===== config.mk =====
export PLATFORM = asap7
export DESIGN_NAME = cache_writeback_buffer
export DESIGN_NICKNAME = d
export VERILOG_FILES = /design/src/rtl/cache_writeback_buffer.sv
export SDC_FILE = /design/constraint.sdc
export NUM_CORES = 2
export LEC_CHECK = 0
export ABC_CLOCK_PERIOD_IN_PS = 778
export BUFFER_PORTS_ARGS = -buffer_cell BUFx4_ASAP7_75t_R
export CAP_MARGIN = 25
export CORE_MARGIN = 0.5
export CORE_UTILIZATION = 65
export CORNER = BC
export DETAILED_ROUTE_END_ITERATION = 16
export MAX_ROUTING_LAYER = M5
export PLACE_DENSITY = 0.88
export SETUP_SLACK_MARGIN = 2.0
export SLEW_MARGIN = 25
export SYNTH_ARGS = -nofsm -noshare
export SYNTH_HDL_FRONTEND = slang
export SYNTH_SLANG_ARGS = --single-unit

===== constraint.sdc =====
# times in ps, capacitances in fF
create_clock -name clk -period 778 [get_ports clk]
set_clock_uncertainty 20 [all_clocks]
set_input_delay 155.6 -clock clk [delete_from_list [all_inputs] [get_ports clk]]
set_output_delay 155.6 -clock clk [all_outputs]
set_load 5 [all_outputs]

===== src/rtl/cache_writeback_buffer.sv =====
`default_nettype none
// ============================================================================
// Module   : cache_writeback_buffer
// Brief    : Victim/write-back FIFO between a cache core and memory. Misses
//            overtake buffered evictions; read hits are served from the buffer.
// Revision : 1.0 - initial release
// ============================================================================
module cache_writeback_buffer #(
    parameter int S_OFFSET = 5,
    parameter int S_LINE   = 256,
    parameter int S_DEPTH  = 2
) (
    input  logic              clk,
    input  logic              rst,
    input  logic              up_read,
    input  logic              up_write,
    input  logic [31:0]       up_address,
    input  logic [S_LINE-1:0] up_wdata,
    output logic              up_resp,
    output logic [S_LINE-1:0] up_rdata,
    output logic              mem_read,
    output logic              mem_write,
    output logic [31:0]       mem_address,
    output logic [S_LINE-1:0] mem_wdata,
    input  logic              mem_resp,
    input  logic [S_LINE-1:0] mem_rdata,
    output logic              wb_empty
);
    localparam int               C_DEPTH = 2 ** S_DEPTH;
    localparam int               C_TAG_W = 32 - S_OFFSET;
    localparam logic [S_DEPTH:0] C_FULL  = (S_DEPTH + 1)'(C_DEPTH);

    typedef enum logic [0:0] {UP_IDLE = 1'b0, UP_RESP = 1'b1} up_state_t;
    typedef enum logic [1:0] {M_IDLE = 2'd0, M_READ = 2'd1, M_WRITE = 2'd2} mem_state_t;

    up_state_t          r_up_state, w_up_next;
    mem_state_t         r_m_state,  w_m_next;

    logic [C_DEPTH-1:0] r_valid;
    logic [C_TAG_W-1:0] r_tag  [C_DEPTH];
    logic [S_LINE-1:0]  r_data [C_DEPTH];
    logic [S_DEPTH-1:0] r_head, r_tail;
    logic [S_DEPTH:0]   r_count;
    logic               r_rd_pend;

    logic [C_TAG_W-1:0] w_up_tag;
    logic [S_DEPTH-1:0] w_scan, w_rd_idx, w_wr_idx;
    logic               w_rd_hit, w_wr_match;
    logic               w_up_idle, w_wr_req, w_rd_req;
    logic               w_coalesce, w_enq, w_pop, w_hit_resp, w_miss, w_rd_done;
    logic               w_full;
    logic               w_unused_ok;

    assign w_up_tag    = up_address[31:S_OFFSET];
    assign w_unused_ok = &{1'b0, up_address[S_OFFSET-1:0]};

    // Scan oldest to youngest so the last match wins. The head being drained
    // is frozen: writes to it must open a fresh entry instead.
    always_comb begin
        w_rd_hit   = 1'b0;
        w_rd_idx   = r_head;
        w_wr_match = 1'b0;
        w_wr_idx   = r_head;
        w_scan     = r_head;
        for (int i = 0; i < C_DEPTH; i++) begin
            w_scan = r_head + S_DEPTH'(i);
            if (r_valid[w_scan] && (r_tag[w_scan] == w_up_tag)) begin
                w_rd_hit = 1'b1;
                w_rd_idx = w_scan;
                if (!((w_scan == r_head) && (r_m_state == M_WRITE))) begin
                    w_wr_match = 1'b1;
                    w_wr_idx   = w_scan;
                end
            end
        end
    end

    assign w_full     = (r_count == C_FULL);
    assign w_up_idle  = (r_up_state == UP_IDLE);
    assign w_wr_req   = w_up_idle && up_write;
    assign w_rd_req   = w_up_idle && up_read && !up_write;
    assign w_pop      = (r_m_state == M_WRITE) && mem_resp;
    assign w_coalesce = w_wr_req && w_wr_match;
    assign w_enq      = w_wr_req && !w_wr_match && (!w_full || w_pop);
    assign w_hit_resp = w_rd_req && w_rd_hit;
    assign w_miss     = w_rd_req && !w_rd_hit && !r_rd_pend && (r_m_state != M_READ);
    assign w_rd_done  = (r_m_state == M_READ) && mem_resp;

    always_comb begin
        w_up_next = r_up_state;
        case (r_up_state)
            UP_IDLE: if (w_coalesce || w_enq || w_hit_resp || w_rd_done) w_up_next = UP_RESP;
            UP_RESP: w_up_next = UP_IDLE;
            default: w_up_next = UP_IDLE;
        endcase
    end

    // A miss always goes ahead of queued evictions.
    always_comb begin
        w_m_next = r_m_state;
        case (r_m_state)
            M_IDLE: begin
                if (r_rd_pend || w_miss)  w_m_next = M_READ;
                else if (r_count != '0)   w_m_next = M_WRITE;
            end
            M_READ:  if (mem_resp) w_m_next = M_IDLE;
            M_WRITE: if (mem_resp) w_m_next = M_IDLE;
            default: w_m_next = M_IDLE;
        endcase
    end

    always_ff @(posedge clk) begin
        if (rst) begin
            r_up_state  <= UP_IDLE;
            r_m_state   <= M_IDLE;
            r_valid     <= '0;
            r_head      <= '0;
            r_tail      <= '0;
            r_count     <= '0;
            r_rd_pend   <= 1'b0;
            up_rdata    <= '0;
            mem_address <= '0;
            mem_wdata   <= '0;
        end else begin
            r_up_state <= w_up_next;
            r_m_state  <= w_m_next;

            if (r_m_state == M_IDLE) r_rd_pend <= 1'b0;
            else if (w_miss)         r_rd_pend <= 1'b1;

            // On a full-buffer pop+enqueue head == tail, so the enqueue's set wins.
            if (w_pop) begin
                r_valid[r_head] <= 1'b0;
                r_head          <= r_head + S_DEPTH'(1);
            end
            if (w_enq) begin
                r_valid[r_tail] <= 1'b1;
                r_tail          <= r_tail + S_DEPTH'(1);
            end
            r_count <= r_count + (S_DEPTH + 1)'(w_enq) - (S_DEPTH + 1)'(w_pop);

            if (w_hit_resp)     up_rdata <= r_data[w_rd_idx];
            else if (w_rd_done) up_rdata <= mem_rdata;

            if ((r_m_state == M_IDLE) && (w_m_next == M_READ)) begin
                mem_address <= {w_up_tag, {S_OFFSET{1'b0}}};
            end else if ((r_m_state == M_IDLE) && (w_m_next == M_WRITE)) begin
                mem_address <= {r_tag[r_head], {S_OFFSET{1'b0}}};
                // Forward a same-cycle coalesce into the head being launched.
                mem_wdata   <= (w_coalesce && (w_wr_idx == r_head)) ? up_wdata : r_data[r_head];
            end
        end
    end

    always_ff @(posedge clk) begin
        if (w_coalesce) r_data[w_wr_idx] <= up_wdata;
        if (w_enq) begin
            r_tag[r_tail]  <= w_up_tag;
            r_data[r_tail] <= up_wdata;
        end
    end

    assign up_resp   = (r_up_state == UP_RESP);
    assign mem_read  = (r_m_state == M_READ);
    assign mem_write = (r_m_state == M_WRITE);
    assign wb_empty  = (r_count == '0) && (r_m_state == M_IDLE);

endmodule
`default_nettype wire


# After elaboration in Yosys (flattened, before gate mapping)
# Memory sizes are Yosys's and may differ from the RTL's. A register that Yosys moved wholly into a read port is not among the register bits.
# Cells that the tools add are included.
dict set report word_totals {
  in_bits 549
  regBits 555
  output_inout_bits 548
  ram_bits 1132
  n_memories 2
  elab_cells 145
}
dict set report classes {
  n_mux 56
  reduce_logical 43
  n_addsub 6
  order_cmp 7
  eq_ne 14
  bitwise 6
}
# name depth word_bits rd rd_ports_with_merged_regs write_ports line_no
set mem_list {}
lappend mem_list {r_data 4 256 2 1 1 41} ;# logic [S_LINE-1:0] r_data [C_DEPTH];
lappend mem_list {r_tag 4 27 4 1 1 40} ;# logic [C_TAG_W-1:0] r_tag [C_DEPTH];
# op count
set ops {}
lappend ops {{$mux W256} 4}
lappend ops {{$reduce_or A256 Y1} 1}
lappend ops {{$eq A27 B27 Y1} 4}
lappend ops {{$mux W32} 2}
lappend ops {{$mux W2} 15}
lappend ops {{$logic_and A1 B1 Y1} 24}
lappend ops {{$mux W1} 24}
lappend ops {{$lt A2 B3 Y1 const B} 5}
lappend ops {{$mux W4} 3}
lappend ops {{$bmux W1 S2} 4}
lappend ops {{$eq A2 B2 Y1} 4}
lappend ops {{$logic_not A1 Y1} 5}
lappend ops {{$logic_or A1 B1 Y1} 5}
lappend ops {{$add A2 B1 Y2 const B} 2}
lappend ops {{$add A2 B2 Y2 const B} 2}
lappend ops {{$and A4 B4 Y4} 1}
lappend ops {{$demux W1 S2} 2}
lappend ops {{$eq A2 B1 Y1 const B} 2}
lappend ops {{$eq A2 B2 Y1 const B} 2}
lappend ops {{$ge A2 B1 Y1 const B} 2}
lappend ops {{$not A4 Y4} 1}
lappend ops {{$or A4 B4 Y4} 1}
lappend ops {{$pmux W2 S2} 1}
lappend ops {{$reduce_bool A2 Y1} 2}
lappend ops {{other kinds (12)} 14}

# Longest topological paths before layout
dict set report logic_depth {
  word_depth 18
  depth_mapped 19
  depth_no_buf 14
}

# Worst setup path after synthesis
# OpenSTA, ideal clock, no wires.
dict set report synth_path {
  path_kind {input -> register}
  startpoint {input port up_address[26]}
  endpoint {memory r_data[3][100]}
  n_path_buf 5
  setup_slack_ps 239.5
  path_stages 17
  arrival_ps 503.4
  path_cell_list {BUFx2 > INVx1 > NAND2x1 > OAI22x1 > OR5x1 > OR3x1 > OR4x1 > OA33x2 > AND4x1 > BUFx3 > AND3x1 > AO21x1 > BUFx2 > BUFx3 > BUFx2 > AOI21x1 > AO21x1}
}
dict set report synth_between {
  elab_chain_len 16
  word_cells_on_any_way 31
}
# element line_no
set synth_rtl {}
lappend synth_rtl {{start: declaration} 17} ;# input logic [31:0] up_address,
lappend synth_rtl {{$eq A27 B27 Y1} 67} ;# if (r_valid[w_scan] && (r_tag[w_scan] == w_up_tag)) begin
lappend synth_rtl {{$logic_and A1 B1 Y1} 67}
lappend synth_rtl {{$mux W1} 67}
lappend synth_rtl {{$mux W1} 70} ;# if (!((w_scan == r_head) && (r_m_state == M_WRITE))) begin
lappend synth_rtl {{$mux W1} 67}
lappend synth_rtl {{$mux W1} 70}
lappend synth_rtl {{$mux W1} 67}
lappend synth_rtl {{$mux W1} 70}
lappend synth_rtl {{$mux W1} 67}
lappend synth_rtl {{$logic_not A1 Y1} 84} ;# assign w_enq = w_wr_req && !w_wr_match && (!w_full || w_pop);
lappend synth_rtl {{$logic_and A1 B1 Y1 (2 in series)} 84}
lappend synth_rtl {{$mux W1} 157} ;# if (w_enq) begin
lappend synth_rtl {{$mux W1 (implied by the code)} 159} ;# r_data[r_tail] <= up_wdata;
lappend synth_rtl {{$reduce_or A256 Y1 (no line)} -}
lappend synth_rtl {{$mux W2 (no line) or $mux W1 (tied branches)} -}
lappend synth_rtl {{end: declaration} 41}
# Several ways; a longest one is shown, not always the timed one.

# Worst setup path in the final report
dict set report layout_path {
  startpoint {register r_head[0]}
  endpoint {memory r_data[1][196]}
}
dict set report layout_between {
  elab_chain_len 17
  word_cells_on_any_way 49
}
# element line_no
set layout_rtl {}
lappend layout_rtl {{start: declaration} 42} ;# logic [S_DEPTH-1:0] r_head, r_tail;
lappend layout_rtl {{start signal: assignment} 134} ;# r_head <= r_head + S_DEPTH'(1);
lappend layout_rtl {{parallel branches: the longest is 17 deep, another holds $mem_v2 Z4 W27} -}
# Parallel ways; which one is timed is not known. The select of a mux whose other input is x is not followed.

==> results.md <==
- Io pins: 1097
- DRT iter0 DRCs: 3236
- Worst slew pin tran: 288 ps
- Period utilisation layout: 98.7%
- Pin count of the biggest net entering global routing: 133
- Setup WS post-layout: 10.5 ps
- Status: finished, final reports clean
- WHS: 18.5 ps
- Post-Syn Area: 1520 sq um
- Reg power frac: 37.6%
- Worst-case reg-to-reg path depth: 14
- Critical path peak fanout: 74
- Clock root cell: BUFx16f
- Ranking of synthesized cells by area: DFFHQNx1 (37%), AO21x1 (14%), OA211x2 (6.5%)
- WS Path Type: reg -> reg
- Maxcap violations: 0
- Fillers: 10800
- Crit. End Element: flop
- Area leader, netlist: DFFHQNx1
- Clock Latency Late Sink: 87 ps
- Setup Buffers After CTS: 0
- Clk buf depth: 3
- Simple-Gate Fraction of Synth Area: 19.4%
- Commonest non-fill, non-tap cell in the layout: AO21x1
- Share of cells above drive strength 1: 31.2%
- GR Overflow Total: 0
- Slew Limit Fails: 0
- Share of the yosys chip area belonging to registers: 37.3%
- Mapped Cells: 12800
- Total power: 22.3 mW
- PD cells: 13500 nW/um^2
- Post-Route WL: 41100 um
- Largest family of logic cells by synthesized area: compound AO/OA/AOI/OAI gates
- Pint: 14.5 mW
- Hold_buf cts: 0
- Max frequency: 1.30 GHz
- Die Y: 49.4 um
- Routed via count: 119000
- All-Layer GR Usage: 25.3%
- Layout Cell Area excl Fill: 1650 sq um
- Dpl ws: 91.1 ps
- Hold Path Class: reg -> reg
- First-pass GRT wire length: 60100 um
- Port-buffer cells: 1086
- Clock share of power: 15.2%
- # rows: 179
- XOR/XNOR Fraction of Synth Area: 0.518%
- Switching Power: 7.78 mW
- Initial Util: 65.1%
- Complex-gate fraction of the synthesized area: 33.1%
- Final TNS setup: 0 ps
- Worst hold path cell count: 2
- N_diodes: 0
- Adder-Cell Fraction of Synth Area: 0.0134%
- Share of the synthesized area in the top cell type: 37.3%
- First-pass DRT Iterations: 5
- Startpoint types: flop
- Final antenna-violating net count: 0
- Die ar.: 2440 sq um
- Final hold viol count: 0
- Die W: 49.4 um
- DRC viols: 0
- Routability cong.: 0.765
- Count of unique library cells instantiated by Yosys: 46
- Post-DP HPWL: 28100 um
- Final setup viols: 0
- Worst EP required: 833 ps
- Ys async rst share: 0%
- Reg clk slew, reported paths: 18 ps
- Area delta synth->final: 8.36%
- Placement Cell Area: 1590 sq um
- Routed len/inst: 3.01 um
- Num CTS Buffers: 97
- H-tree depth: 3
- Yosys warning total: 1
- Rel. slew slack: 10.0%
- Peak supply drop: 6.44 mV
- Post-layout util: 70.6%
- # placed instances: 13500
- Vias in the first global route: 106000
- Pleak: 1060 nW
- Placeable core region: 2340 sq um
- RSZ-0062 raised after global routing: false
- #FFs+latches synth: 1945
- CTS resizes: 0
- Area of the multi-input gates: 807 sq um
- Final non-filler cell total: 13700
- FF/Latch Area: 567 sq um
- CTS tree: built
- Synth Flop Type: DFFHQNx1
- Via density: 8.66
- Switching part of the total: 34.9%
- Synthesized area per cell: 0.119 sq um
- Worst EP arrival: 823 ps
- Final critical-path required period: 768 ps
- Final nets: 13700
- Clk sinks: 1945
- Most frequent cells in the layout: AO21x1 (2458), DFFHQNx1 (1941), INVx1 (1407)
- Comb power frac: 47.2%
## cells in the mapped netlist (2+ instances only)
master / instances
INVx1: 1408
AO221x1: 10
XOR2x2: 3
BUFx2: 912
AOI21x1: 809
AND5x1: 5
OA22x2: 11
AO211x2: 4
AND2x2: 975
AO21x2: 341
AO21x1: 2462
OAI21x1: 30
AND2x4: 2
OA211x2: 851
AO22x1: 45
XNOR2x2: 45
BUFx6f: 54
OAI22x1: 25
OR3x1: 293
OR4x1: 47
BUFx3: 118
AND3x1: 40
AO32x1: 24
AOI22x1: 17
OA33x2: 2
NOR3x1: 21
NAND3x1: 6
AOI221x1: 3
AOI211x1: 23
DFFHQNx1: 1945
OR2x2: 36
AND4x1: 13
NOR2x1: 913
OR5x1: 44
OA21x2: 313
NAND2x1: 931
BUFx4f: 4
## worst paths after layout
path / from / to / slack, ps
worst max register to register: r_head[0] / r_data[1][196] / 10
worst min-delay path: r_data[1][250] / up_rdata[250] / 19
worst min register to register: r_data[1][250] / up_rdata[250] / 19
worst max-delay path: r_head[0] / r_data[1][196] / 10
## metal layers
metal	track usage, %	wire, um	up-vias
M3	39.6	19700	11300
M7	-	0	-
M6	-	0	0
M4	7.17	7450	1356
M2	43.4	12300	62600
M5	4.84	1710	0
M1	-	-	43300
## cell type report
class	count	area share, %
clock inverter	35	0.291
timing repair buffer	1351	8.70
inverter	1410	3.75
sequential	1945	34.4
multi-input combinational	8349	49.0
tap	448	0.792
clock buffer	144	3.07
tie	5	0.0133
## power groups by stage
stage	sequential [mW]	combinational, mW	clock [mW]
floorplan	8.31	9.01	0
global placement	8.44	10.2	0
detailed placement	8.50	10.3	0
CTS	8.37	10.4	3.37
global route	8.46	10.8	3.47
finish	8.38	10.5	3.39
## critical path, stage by stage, from the launching register on
cell      delay, ps
DFFHQNx3         84
INVx2            50
BUFx6f           33
AO21x1           40
OA22x2           24
AND5x1           31
AND4x1           24
AND5x1           29
OA33x2           22
OA21x2           52
NOR2x1           20
AO32x2           49
AND2x4           52
BUFx24           39
AO21x1           44
## kinds of logic (layout without fill, tap and decap cells)
group / after synthesis / in the layout
fa+ha+maj: 1 / 1
xor+xnor: 49 / 49
compound gates: 4973 / 4973
simple gates: 3326 / 3326
other cells: 1 / 5
buf+inv: 2499 / 2940
flops: 1945 / 1945
(Power assumes the default switching activity.)
